--- config.mk ---
export PLATFORM = ihp-sg13g2
export DESIGN_NAME = ka64_seq_ctrl
export DESIGN_NICKNAME = d
export VERILOG_FILES = /design/src/rtl/ka64_seq_ctrl.sv
export SDC_FILE = /design/constraint.sdc
export NUM_CORES = 1
export LEC_CHECK = 0
export ABC_AREA = 1
export BUFFER_PORTS_ARGS = -buffer_cell sg13g2_buf_2
export CAP_MARGIN = 20
export CORE_UTILIZATION = 55
export CTS_BUF_LIST = sg13g2_buf_4
export CTS_CLUSTER_SIZE = 7
export DETAILED_ROUTE_END_ITERATION = 6
export PLACE_DENSITY = 0.74
export REMOVE_ABC_BUFFERS = 1
export SYNTH_ARGS = -nofsm -noshare
export SYNTH_HDL_FRONTEND = slang
export SYNTH_SLANG_ARGS = --single-unit
export TNS_END_PERCENT = 1
--- constraint.sdc ---
create_clock -name clk -period 3.4 [get_ports clk]
set_clock_uncertainty 0.1 [all_clocks]
set_input_delay 0.51 -clock clk [delete_from_list [all_inputs] [get_ports clk]]
set_output_delay 0.51 -clock clk [all_outputs]
set_load 0.03 [all_outputs]
--- src/rtl/ka64_seq_ctrl.sv ---
// ka64_seq_ctrl: 64x64 carry-less multiplier built from one 32-bit Karatsuba
// multiplier used on three consecutive cycles (low halves, high halves,
// XOR-folded halves). The three partial products are then recombined into a
// 127-bit result. Operands arrive and the result leaves on valid/ready
// handshakes.

// KA_32bit: combinational 32x32 carry-less product built from three 16x16
// schoolbook products (one Karatsuba level).
module KA_32bit (
    input  logic [31:0] a,
    input  logic [31:0] b,
    output logic [62:0] p
);

    function automatic logic [30:0] clmul16(input logic [15:0] x, input logic [15:0] z);
        logic [30:0] acc;
        acc = '0;
        for (int unsigned i = 0; i < 16; i++) begin
            if (z[i]) begin
                acc = acc ^ ({15'b0, x} << i);
            end
        end
        return acc;
    endfunction

    logic [30:0] z0;
    logic [30:0] z2;
    logic [30:0] zm;
    logic [62:0] mid;

    // Karatsuba recombine of the three half-width products
    always_comb begin
        z0  = clmul16(a[15:0], b[15:0]);
        z2  = clmul16(a[31:16], b[31:16]);
        zm  = clmul16(a[15:0] ^ a[31:16], b[15:0] ^ b[31:16]);
        mid = {32'b0, z0 ^ z2 ^ zm};
        p   = {32'b0, z0} ^ (mid << 16) ^ ({32'b0, z2} << 32);
    end

endmodule

module ka64_seq_ctrl (
    input  logic          clk,
    input  logic          rst_n,
    input  logic          in_valid,
    output logic          in_ready,
    input  logic [63:0]   a,
    input  logic [63:0]   b,
    output logic          out_valid,
    input  logic          out_ready,
    output logic [126:0]  y,
    output logic          busy
);

    localparam logic [2:0] IDLE    = 3'd0;
    localparam logic [2:0] MUL_LO  = 3'd1;
    localparam logic [2:0] MUL_HI  = 3'd2;
    localparam logic [2:0] MUL_MID = 3'd3;
    localparam logic [2:0] DONE    = 3'd4;

    logic [2:0]  state;
    logic [63:0] ra;
    logic [63:0] rb;
    logic [62:0] p0;
    logic [62:0] p2;
    logic [31:0] mul_a;
    logic [31:0] mul_b;
    logic [62:0] pm;

    KA_32bit u_ka (
        .a (mul_a),
        .b (mul_b),
        .p (pm)
    );

    // Select the multiplier operands for the current phase
    always_comb begin
        mul_a = '0;
        mul_b = '0;
        case (state)
            MUL_LO: begin
                mul_a = ra[31:0];
                mul_b = rb[31:0];
            end
            MUL_HI: begin
                mul_a = ra[63:32];
                mul_b = rb[63:32];
            end
            MUL_MID: begin
                mul_a = ra[31:0] ^ ra[63:32];
                mul_b = rb[31:0] ^ rb[63:32];
            end
            default: begin
                mul_a = '0;
                mul_b = '0;
            end
        endcase
    end

    // Sequencer, operand capture, partial products and final recombine
    always_ff @(posedge clk or negedge rst_n) begin
        if (!rst_n) begin
            state <= IDLE;
            ra    <= '0;
            rb    <= '0;
            p0    <= '0;
            p2    <= '0;
            y     <= '0;
        end else begin
            case (state)
                IDLE: begin
                    if (in_valid) begin
                        ra    <= a;
                        rb    <= b;
                        state <= MUL_LO;
                    end
                end
                MUL_LO: begin
                    p0    <= pm;
                    state <= MUL_HI;
                end
                MUL_HI: begin
                    p2    <= pm;
                    state <= MUL_MID;
                end
                MUL_MID: begin
                    y     <= {64'b0, p0}
                           ^ ({64'b0, p0 ^ p2 ^ pm} << 32)
                           ^ ({64'b0, p2} << 64);
                    state <= DONE;
                end
                DONE: begin
                    if (out_ready) begin
                        state <= IDLE;
                    end
                end
                default: begin
                    state <= IDLE;
                end
            endcase
        end
    end

    // Handshake and status outputs decode the registered state only
    always_comb begin
        in_ready  = (state == IDLE);
        out_valid = (state == DONE);
        busy      = (state != IDLE);
    end

endmodule

* Yosys cells after proc, flatten, opt, wreduce, memory -nomap -nowiden
Index checks and enable logic that the tools add are counted. W data, S select, Z words.
Operators by class: mux-type cells 53, eq/ne operators 6, reduce and logical (&&, ||, !) cells 4, bitwise operators 57
Operator list (count):
- $mux W31 | 45
- $pmux W32 S3 | 2
- $xor A31 B31 Y31 | 5
- $xor A95 B127 Y127 | 1
- $xor A63 B63 Y63 | 2
- $xor A63 B95 Y95 | 1
- $xor A31 B17 Y31 | 3
- $xor A31 B18 Y31 | 3
- $xor A31 B19 Y31 | 3
- $xor A31 B20 Y31 | 3
- $xor A31 B21 Y31 | 3
- $xor A31 B22 Y31 | 3
- $xor A31 B23 Y31 | 3
- $xor A31 B24 Y31 | 3
- $xor A31 B25 Y31 | 3
- $xor A31 B26 Y31 | 3
- $xor A31 B27 Y31 | 3
- $xor A31 B28 Y31 | 3
- $xor A31 B29 Y31 | 3
- $xor A31 B30 Y31 | 3
- $xor A32 B32 Y32 | 2
- $xor A47 B63 Y63 | 1
- $mux W16 | 3
- $xor A31 B47 Y47 | 1
- 11 further kinds | 15
Storage, ports and cells: word-level logic and storage cells 126, input port bits 132, register bits after elaboration 384

* Logic depth before layout (Yosys ltp)
Gate-level depths: netlist of run 1.
depth after elaboration 40, depth in mapped cells 28

* By module
Synthesis of run 1 repeated with hierarchy kept, for this count alone.
Unflattened totals: cells, all modules 4347, area, all modules 59795.4 um^2
By module, submodules not included:
- ka64_seq_ctrl | seq. area each 18811.7 um^2, cells each 2280, area an instance 37532.7 um^2, times used 1
- KA_32bit | seq. area each 0.0 um^2, cells each 2067, area an instance 22262.7 um^2, times used 1

* Least setup slack after synthesis of run 1
OpenSTA, ideal clock, no wires.
path type register to register, start register state[0], end register y[61], arrival 2.140 ns, stages on the path, launching flop included 20, path buffers 6, slack 1.035 ns, period minus slack after synthesis 2.365 ns, required time 3.175 ns, path through dfrbpq_1 > buf_16 > buf_16 > buf_16 > buf_16 > buf_16 > nand2_2 > xor2_1 > nand2_2 > buf_8 > nor2_2 > xnor2_1 > xor2_1 > xnor2_1 > xnor2_1 > xnor2_1 > xor2_1 > xnor2_1 > xnor2_1 > a21oi_2
On the way: word-level cells in the longest chain between the ends 40, elaborated cells between the ends (all ways) 107, classes of those cells eq/ne: 3; mux: 50; bitwise: 54
RTL lines:
- from (decl) | line 61 | logic [2:0] state;
- from (signal assigned) | line 103 | state <= IDLE;
- from (signal assigned) | line 115 | state <= MUL_LO;
- from (signal assigned) | line 120 | state <= MUL_HI;
- $eq A3 B2 Y1, or another cell as far along | line 80, 110
- $pmux W32 S3 | line 80 | case (state)
- $mux W16 or $xor A16 B16 Y16 (tied branches) | line 19, 35
- $xor A31 B17 Y31 or $mux W16 (tied branches) | line 20, 19
- $mux W31 or $xor A31 B17 Y31 (tied branches) | line 19, 20
- $xor A31 B18 Y31 or $mux W31 (tied branches) | line 20, 19
- $mux W31 or $xor A31 B18 Y31 (tied branches) | line 19, 20
- $xor A31 B19 Y31 or $mux W31 (tied branches) | line 20, 19
- [... 24 more ...]
- $mux W31 or $xor A31 B31 Y31 (tied branches) | line 19, 20
- $xor A31 B31 Y31 or $mux W31 (tied branches) | line 36, 19
- $xor A31 B31 Y31 | line 36 | mid = {32'b0, z0 ^ z2 ^ zm};
- $xor A31 B47 Y47 | line 37 | p = {32'b0, z0} ^ (mid << 16) ^ ({32'b0, z2} << 32);
- $xor A47 B63 Y63 | line 37
- $xor A63 B63 Y63 | line 128 | ^ ({64'b0, p0 ^ p2 ^ pm} << 32)
- $xor A63 B95 Y95 | line 128
- $xor A95 B127 Y127 | line 129 | ^ ({64'b0, p2} << 64);
- to (signal assigned) | line 127 | y <= {64'b0, p0}
- to (decl) | line 51 | output logic [126:0] y,
Several ways; a longest one is shown, not always the timed one. A chain may end at the register's enable or synchronous reset.

* Final worst setup path of run 1
start register state[0], end register y[67]
On the way: word-level cells in the longest chain between the ends 38, elaborated cells between the ends (all ways) 103, classes of those cells eq/ne: 3; mux: 48; bitwise: 52
RTL lines (line):
- $eq A3 B2 Y1, or another cell as far along | 80, 110
- $pmux W32 S3 | 80
- $mux W31 or $xor A16 B16 Y16 (tied branches) | 19, 35
- $xor A31 B18 Y31 or $mux W31 (tied branches) | 20, 19
- $mux W31 or $xor A31 B18 Y31 (tied branches) | 19, 20
- $xor A31 B19 Y31 or $mux W31 (tied branches) | 20, 19
- $mux W31 or $xor A31 B19 Y31 (tied branches) | 19, 20
- $xor A31 B20 Y31 or $mux W31 (tied branches) | 20, 19
- [... 22 more ...]
- $mux W31 or $xor A31 B31 Y31 (tied branches) | 19, 20
- $xor A31 B31 Y31 or $mux W31 (tied branches) | 36, 19
- $xor A31 B31 Y31 | 36
- $xor A31 B47 Y47 | 37
- $xor A47 B63 Y63 | 37
- $xor A63 B63 Y63 | 128
- $xor A63 B95 Y95 | 128
- $xor A95 B127 Y127 | 129
Several ways; a longest one is shown, not always the timed one.

==> results of run 1 <==
[cell families after synthesis]
logic type	synth area share
flops	0.365
xor+xnor	0.290
mux	0.0573
compound gates	0.0381
buf+inv	0.0601
simple gates	0.190
[final timing paths]
check / startpoint / to / slack [ns] / depth (start not counted)
worst max register to register: state[0]$_DFFE_PN0P_ / y[67]$_DFFE_PN0P_ / 0.28 / 16
worst min-delay path: b[40] / rb[40]$_DFFE_PN0P_ / 0.10 / 2
worst max-delay path: state[0]$_DFFE_PN0P_ / y[67]$_DFFE_PN0P_ / 0.28 / 16
min in group asynchronous: rst_n / rb[58]$_DFFE_PN0P_ / 0.45 / 2
worst min register to register: y[108]$_DFFE_PN0P_ / y[108]$_DFFE_PN0P_ / 0.20 / 2
max in group asynchronous: rst_n / p0[19]$_DFFE_PN0P_ / 1.93 / 5
[cells in the final DEF, fill, tap and decap left out, types with 12 or more instances in the layout]
master / n
sg13g2_a21oi_1: 204
sg13g2_buf_1: 407
sg13g2_buf_2: 303
sg13g2_buf_4: 106
sg13g2_dfrbpq_1: 384
sg13g2_dlygate4sd3_1: 48
sg13g2_inv_1: 136
sg13g2_mux2_1: 163
sg13g2_nand2_1: 665
sg13g2_nand2_2: 12
sg13g2_nand3_1: 22
sg13g2_nor2_1: 598
sg13g2_xnor2_1: 847
sg13g2_xor2_1: 183
[layout make-up]
| type | instances | area (µm²) | area share |
|---|---|---|---|
| Timing Repair Buffer | 774 | 6780 | 0.118 |
| Clock inverter | 40 | 259 | 0.00451 |
| Multi-Input combinational cell | 2736 | 29700 | 0.516 |
| Sequential cell | 384 | 18800 | 0.327 |
| Clock buffer | 97 | 1410 | 0.0245 |
| Inverter | 111 | 604 | 0.0105 |
[metrics by stage]
step | hold WS [ns] | instances | setup TNS, ns | setup WS, ns
after floorplan | 0.181 | 3231 | -738.61 | -2.91
after global placement | 0.189 | 3955 | 0 | 0.291
after detailed placement | 0.191 | 3955 | 0 | 0.258
after CTS | 0.0186 | 4092 | 0 | 0.260
after global routing | -0.00346 | 4142 | 0 | 0.00976
final | 0.100 | 4142 | 0 | 0.279
[repair_timing]
action | CTS | global route
hold buffers | 0 | 48
endpoints found under the setup margin | 0 | 3
setup buffers | 0 | 2
hold endpoints to repair | 0 | 48
[state kept, by name, indices dropped and copies added, names as in the netlist]
| signal | cells |
|---|---|
| ra | 64 |
| state | 3 |
| p0 | 63 |
| p2 | 63 |
| rb | 64 |
| y | 127 |
[per-layer routing]
layer,global-route usage,routed length (µm),vias to the layer above
Metal5,0.00285,1400,-
Metal4,0.0102,8950,87
Metal3,0.221,54800,1011
Metal2,0.301,55000,10800
Metal1,-,-,12300
[worst reg2reg max path, delay by kind of cell, from the launching register on]
| family | cells | stage delay (ns) |
|---|---|---|
| xor gates and xnor gates | 9 | 1.53 |
| AOI/OAI and AO/OA | 1 | 0.08 |
| and+or+nand+nor | 3 | 0.69 |
| buffers and inverters | 3 | 0.38 |
| DFF | 1 | 0.21 |
==> metrics.md, run 1 <==
| Metric | Value |
|---|---|
| Post-synth cell types | `24` |
| Fill cell instance count of the final layout | `4894` |
| Number of buffers and inverters on the critical path | `3` |
| Number of placed I/O pins | `262` |
| Most used cell along the critical path | `sg13g2_xnor2_1` |
| Number of rows created at floorplan | `80` |
| Longest individual stage delay on the worst path | `0.42 ns` |
| Failing checks | `max-fanout violations` |
| Final ANT Viol Nets | `0` |
| Yosys warnings | `1` |
| Die width | `341 µm` |
| Final core occ | `0.622` |
| First-iteration detailed-routing DRC count | `1740` |
| Height of the chip | `341 µm` |
| Max-fanout violation count | `1` |
| Routed length per instance | `29.0 µm` |
| Clock latency at the later pin of the worst-skew pair | `0.52 ns` |
| Quantity of gates resized following cts | `0` |
| Diodes inserted | `0` |
| Top post-synthesis cells by area | `sg13g2_dfrbpq_1 36%, sg13g2_xnor2_1 24%, sg13g2_nand2_1 9.4%` |
| Start-to-end type of the worst setup path | `flop to flop` |
| Post-Syn Area per Cell | `14.9 µm²` |
| Vias in the first global route | `24400` |
| Class of the worst hold path | `input pin to flop` |
| Wire length after detailed routing | `120000 µm` |
| H-tree depth | `4` |
| Area growth syn-to-layout | `11.5%` |
| Number of buffers inserted by port buffering | `261` |
| NumNets Final | `4223` |
| Worst path cell trace | `buf_8, buf_2, buf_1, nand2_1, xnor2_1, nor2_1, nand2_1, xor2_1, xnor2_1, xnor2_1, xnor2_1, xnor2_1, xnor2_1, xnor2_1, xnor2_1, a21oi_1` |
| Post-synthesis sequential area ratio | `0.365` |
| CTS Buf Count | `84` |
| Dpl cell area | `0.0551 mm²` |
| Layout cell share with drive strength beyond 1 | `0.110` |
| Total GRT Usage | `0.132` |
| Final worst path period need | `3.12 ns` |
| Number of violations of the max-capacitance limit | `0` |
| Type of destination of the critical path | `flop` |
| Largest net degree at the start of global routing | `17` |
| Full die area | `0.116 mm²` |
| Number of well-tap cells placed | `0` |
| Flip-flop and latch count after synthesis | `384` |
| Highest net fanout along the worst path | `8` |
| Hold violation count in the final report | `0` |
| Remaining global-route overflow | `0` |
| Post-Synthesis Cell Area | `0.0516 mm²` |
| Run status | `finished with violations` |
| Vias/cell | `5.84` |
| Maximum root-to-sink buffer count | `3` |
| Unrepaired setup endpoints after global routing | `no` |
| DP HPWL | `97800 µm` |
| Summed area of non-filler cells in the final layout | `0.0575 mm²` |
| Kind of cell with the highest combined delay on the critical path | `XOR/XNOR gates` |
| Placer Congestion | `0.575` |
| Worst path required time | `3.66 ns` |
| TritonRoute pass-1 iters | `5` |
| Initial cell density of the core | `0.558` |
| CTS tree | `built` |
| Syn Inst Count | `3467` |
| Slowest cell on crit path | `sg13g2_nor2_1` |
| Arrival time of data at the critical path endpoint | `3.38 ns` |
| Register clock-pin slew on the reported worst setup and hold paths | `0.05 ns` |
| Wire length of the first global-routing pass | `177000 µm` |
| Clock sink count | `384` |
| Library cell used as clock root buffer | `sg13g2_buf_4` |
| Cell type with the largest total area after synthesis | `sg13g2_dfrbpq_1` |
| Core ar. | `0.0925 mm²` |
| Max Transition Viols Final | `0` |
| Count of endpoints failing setup in the final report | `0` |
| Headroom to the max-slew limit | `0.780` |
| Most repeated cell in the gate-level netlist after synthesis | `sg13g2_xnor2_1` |
| Top post-synthesis cells by count | `847 x sg13g2_xnor2_1, 665 x sg13g2_nand2_1, 598 x sg13g2_nor2_1` |
| Primary flip-flop cell chosen by synthesis mapping | `sg13g2_dfrbpq_1` |
| Area share of the leading cell type in the synthesized netlist | `0.365` |
| Maximum clock frequency | `320 MHz` |
| Period utilisation layout | `0.918` |
| Antenna violations before repair | `2` |
| Sort of element at the start of the critical path | `flop` |
| Total number of vias | `24200` |
| Transition at the pin with the smallest max-transition slack | `0.552 ns` |
| DRC Markers | `0` |
Power of run 1 is left out: the tool's default activity adds up to more than one toggle a clock period on the data nets, which glitch-free logic cannot reach.
==> run 2, diff against run 1 <==
- ABC_AREA: 1 -> unset
==> metrics.md, run 2 <==
| Metric | Value |
|---|---|
| Run status | `finished with violations` |
| Failing checks | `max-fanout violations` |
| Headroom to the max-slew limit | `0.764 (-0.0162)` |
| Final non-filler cell total | `3803 (-8.2%)` |
| Number of violations of the max-capacitance limit | `0 (unchanged)` |
| Worst-case setup margin in the final layout | `0.254 ns (-0.0250 ns)` |
| Die width | `342 µm (+0.16%)` |
| Wire length of the first global-routing pass | `169000 µm (-4.4%)` |
| Most frequent cells in the layout | `792 x sg13g2_xnor2_1, 719 x sg13g2_nand2_1, 393 x sg13g2_buf_1, 383 x sg13g2_dfrbpq_1, 321 x sg13g2_buf_2` |
| Hold violation count in the final report | `0 (unchanged)` |
| Period utilisation layout | `0.925 (+0.00734)` |
| Clock latency at the later pin of the worst-skew pair | `0.51 ns (about the same)` |
| Post-synth cell types | `25 (+4.2%)` |
| Max-fanout violation count | `1 (unchanged)` |
| Flip-flop and latch count after synthesis | `384 (unchanged)` |
| Top post-synthesis cells by count | `792 x sg13g2_xnor2_1, 720 x sg13g2_nand2_1, 384 x sg13g2_dfrbpq_1` |
| Total GRT Usage | `0.124 (-0.00783)` |
| Unrepaired setup endpoints after global routing | `no` |
| Number of well-tap cells placed | `0 (unchanged)` |
| Post-synthesis sequential area ratio | `0.363 (-0.00129)` |
| Remaining global-route overflow | `0 (unchanged)` |
| Final ANT Viol Nets | `0 (unchanged)` |
| Layout cell share with drive strength beyond 1 | `0.126 (+0.0166)` |
| Area growth syn-to-layout | `9.72%` |
| Vias/cell | `5.96 (+2.1%)` |
| DP HPWL | `92100 µm (-5.8%)` |
| DP Cell Count | `3627 (-8.3%)` |
| Clock sink count | `384 (unchanged)` |
| Type of destination of the critical path | `flop` |
| Post-Synthesis Cell Area | `0.0518 mm² (+0.36%)` |
| Top post-synthesis cells by area | `sg13g2_dfrbpq_1 36%, sg13g2_xnor2_1 22%, sg13g2_mux2_1 11%` |
| Highest net fanout along the worst path | `7 (-1)` |
| Routed length per instance | `29.8 µm (+2.7%)` |
| Height of the chip | `342 µm (+0.16%)` |
| Syn Inst Count | `3166 (-8.7%)` |
| H-tree depth | `4 (unchanged)` |
| Core ar. | `0.0926 mm² (+0.16%)` |
| Start-to-end type of the worst setup path | `flop to flop` |
| Count of endpoints failing setup in the final report | `0 (unchanged)` |
| Placer Congestion | `0.576 (+0.17%)` |
| Maximum root-to-sink buffer count | `3 (unchanged)` |
| DRC Markers | `0 (unchanged)` |
| Final worst path period need | `3.15 ns (+0.0250 ns)` |
| Transition at the pin with the smallest max-transition slack | `0.592 ns (+0.0405 ns)` |
| Cell type with the largest total area after synthesis | `sg13g2_dfrbpq_1` |
| Total number of vias | `22700 (-6.3%)` |
| NumNets Final | `3908 (-7.5%)` |
| Yosys warnings | `1 (unchanged)` |
| Sort of element at the start of the critical path | `flop` |
| Most common cell after layout, fill and taps aside | `sg13g2_xnor2_1` |
| CTS Buf Count | `81 (-3.6%)` |
| Number of buffers inserted by port buffering | `261 (unchanged)` |
| Full die area | `0.117 mm² (+0.32%)` |
| Max Transition Viols Final | `0 (unchanged)` |
| TritonRoute pass-1 iters | `5 (unchanged)` |
| Number of rows created at floorplan | `80 (unchanged)` |
| Register bank with the most flops | `y` |
| Number of placed I/O pins | `262 (unchanged)` |
| Area share of the leading cell type in the synthesized netlist | `0.363 (-0.00129)` |
| First-iteration detailed-routing DRC count | `1564 (-10%)` |
| Register clock-pin slew on the reported worst setup and hold paths | `0.05 ns (about the same)` |
| Arrival time of data at the critical path endpoint | `3.41 ns (+0.03 ns)` |
| Primary flip-flop cell chosen by synthesis mapping | `sg13g2_dfrbpq_1` |
| Largest regs | `y: 127 flops, ra: 64 flops, rb: 64 flops` |
| Post-Syn Area per Cell | `16.3 µm² (+9.9%)` |
| CTS tree | `built` |
| Class of the worst hold path | `input pin to flop` |
| Antenna violations before repair | `0 (-2)` |
| Initial cell density of the core | `0.559 (+0.00110)` |
| Number of flip-flops under the largest register name | `127 (unchanged)` |
| Library cell used as clock root buffer | `sg13g2_buf_4` |
| Vias in the first global route | `23100 (-5.2%)` |
| Diodes inserted | `0 (unchanged)` |
| Setup Slack @ Placement | `0.228 ns (-0.0295 ns)` |
| Most repeated cell in the gate-level netlist after synthesis | `sg13g2_xnor2_1` |
| Largest net degree at the start of global routing | `17 (unchanged)` |
| Maximum clock frequency | `318 MHz (-0.79%)` |
| Worst path required time | `3.66 ns (about the same)` |
| Wire length after detailed routing | `113000 µm (-5.7%)` |
| Final hold slack | `0.0904 ns (-0.00975 ns)` |
[run 2: final timing paths]
path | startpoint | to | slack (ns) | depth (start not counted)
max | state[0]$_DFFE_PN0P_ | y[69]$_DFFE_PN0P_ | 0.25 | 17
min | out_ready | state[2]$_DFFE_PN0P_ | 0.09 | 3
max reg2reg | state[0]$_DFFE_PN0P_ | y[69]$_DFFE_PN0P_ | 0.25 | 17
min reg2reg | y[93]$_DFFE_PN0P_ | y[93]$_DFFE_PN0P_ | 0.19 | 2
max in group asynchronous | rst_n | y[78]$_DFFE_PN0P_ | 2.04 | 5
min in group asynchronous | rst_n | ra[43]$_DFFE_PN0P_ | 0.35 | 2
[run 2: critical path, stage by stage (launching register included)]
cell and delay [ns]:
sg13g2_dfrbpq_1 0.30, sg13g2_buf_8 0.14, sg13g2_buf_1 0.13, sg13g2_nand2_1 0.09, sg13g2_xor2_1 0.23, sg13g2_buf_1 0.20, sg13g2_buf_1 0.19, sg13g2_nand2_1 0.13
sg13g2_xnor2_1 0.13, sg13g2_xnor2_1 0.14, sg13g2_xnor2_1 0.14, sg13g2_xnor2_1 0.14, sg13g2_nor2_1 0.10, sg13g2_xnor2_1 0.24, sg13g2_xnor2_1 0.22, sg13g2_xnor2_1 0.20
sg13g2_xnor2_1 0.12, sg13g2_o21ai_1 0.08
[run 2: layout make-up]
cell class | count | area [µm²]
Clock buffer | 81 | 1180
Clock inverter | 29 | 180
Fill cell | 4811 | 35800
Inverter | 10 | 54.4
Multi-Input combinational cell | 2504 | 29500
Sequential cell | 384 | 18800
Timing Repair Buffer | 795 | 7120
[run 2: per-layer routing]
metal	GRT usage	share of wire	up-vias	wire, µm
Metal1	-	-	11400	-
Metal2	0.295	0.49	10300	55200
Metal3	0.200	0.45	909	50500
Metal4	0.0103	0.065	23	7340
Metal5	0.000498	0.0028	-	316
[run 2: metrics by stage]
stage / TNS [ns] / util / area [µm²]
floorplan: -431.46 / - / 48300
global placement: 0 / 0.587 / 54400
detailed placement: 0 / 0.587 / 54400
CTS: 0 / 0.602 / 55700
global route: 0 / 0.613 / 56800
finish: 0 / 0.613 / 56800
[run 2: what timing repair did]
item	4_1_cts	5_1_grt
resized for setup	0	2
endpoints found under the setup margin	0	19
endpoints found under the hold margin	0	62
hold buffers	0	62
setup buffers	0	4
[run 2: logic make-up (layout without fill, tap and decap cells)]
| group | Yosys count | in the layout | synth area share |
|---|---|---|---|
| XOR/XNOR | 1015 | 1015 | 0.285 |
| AO/OA/AOI/OAI | 70 | 70 | 0.0123 |
| AND/OR/NAND/NOR | 1107 | 1107 | 0.163 |
| buffers and inverters | 278 | 915 | 0.0677 |
| multiplexers | 312 | 312 | 0.109 |
| flip-flops | 384 | 384 | 0.363 |
Power of run 2 is left out for the same reason.
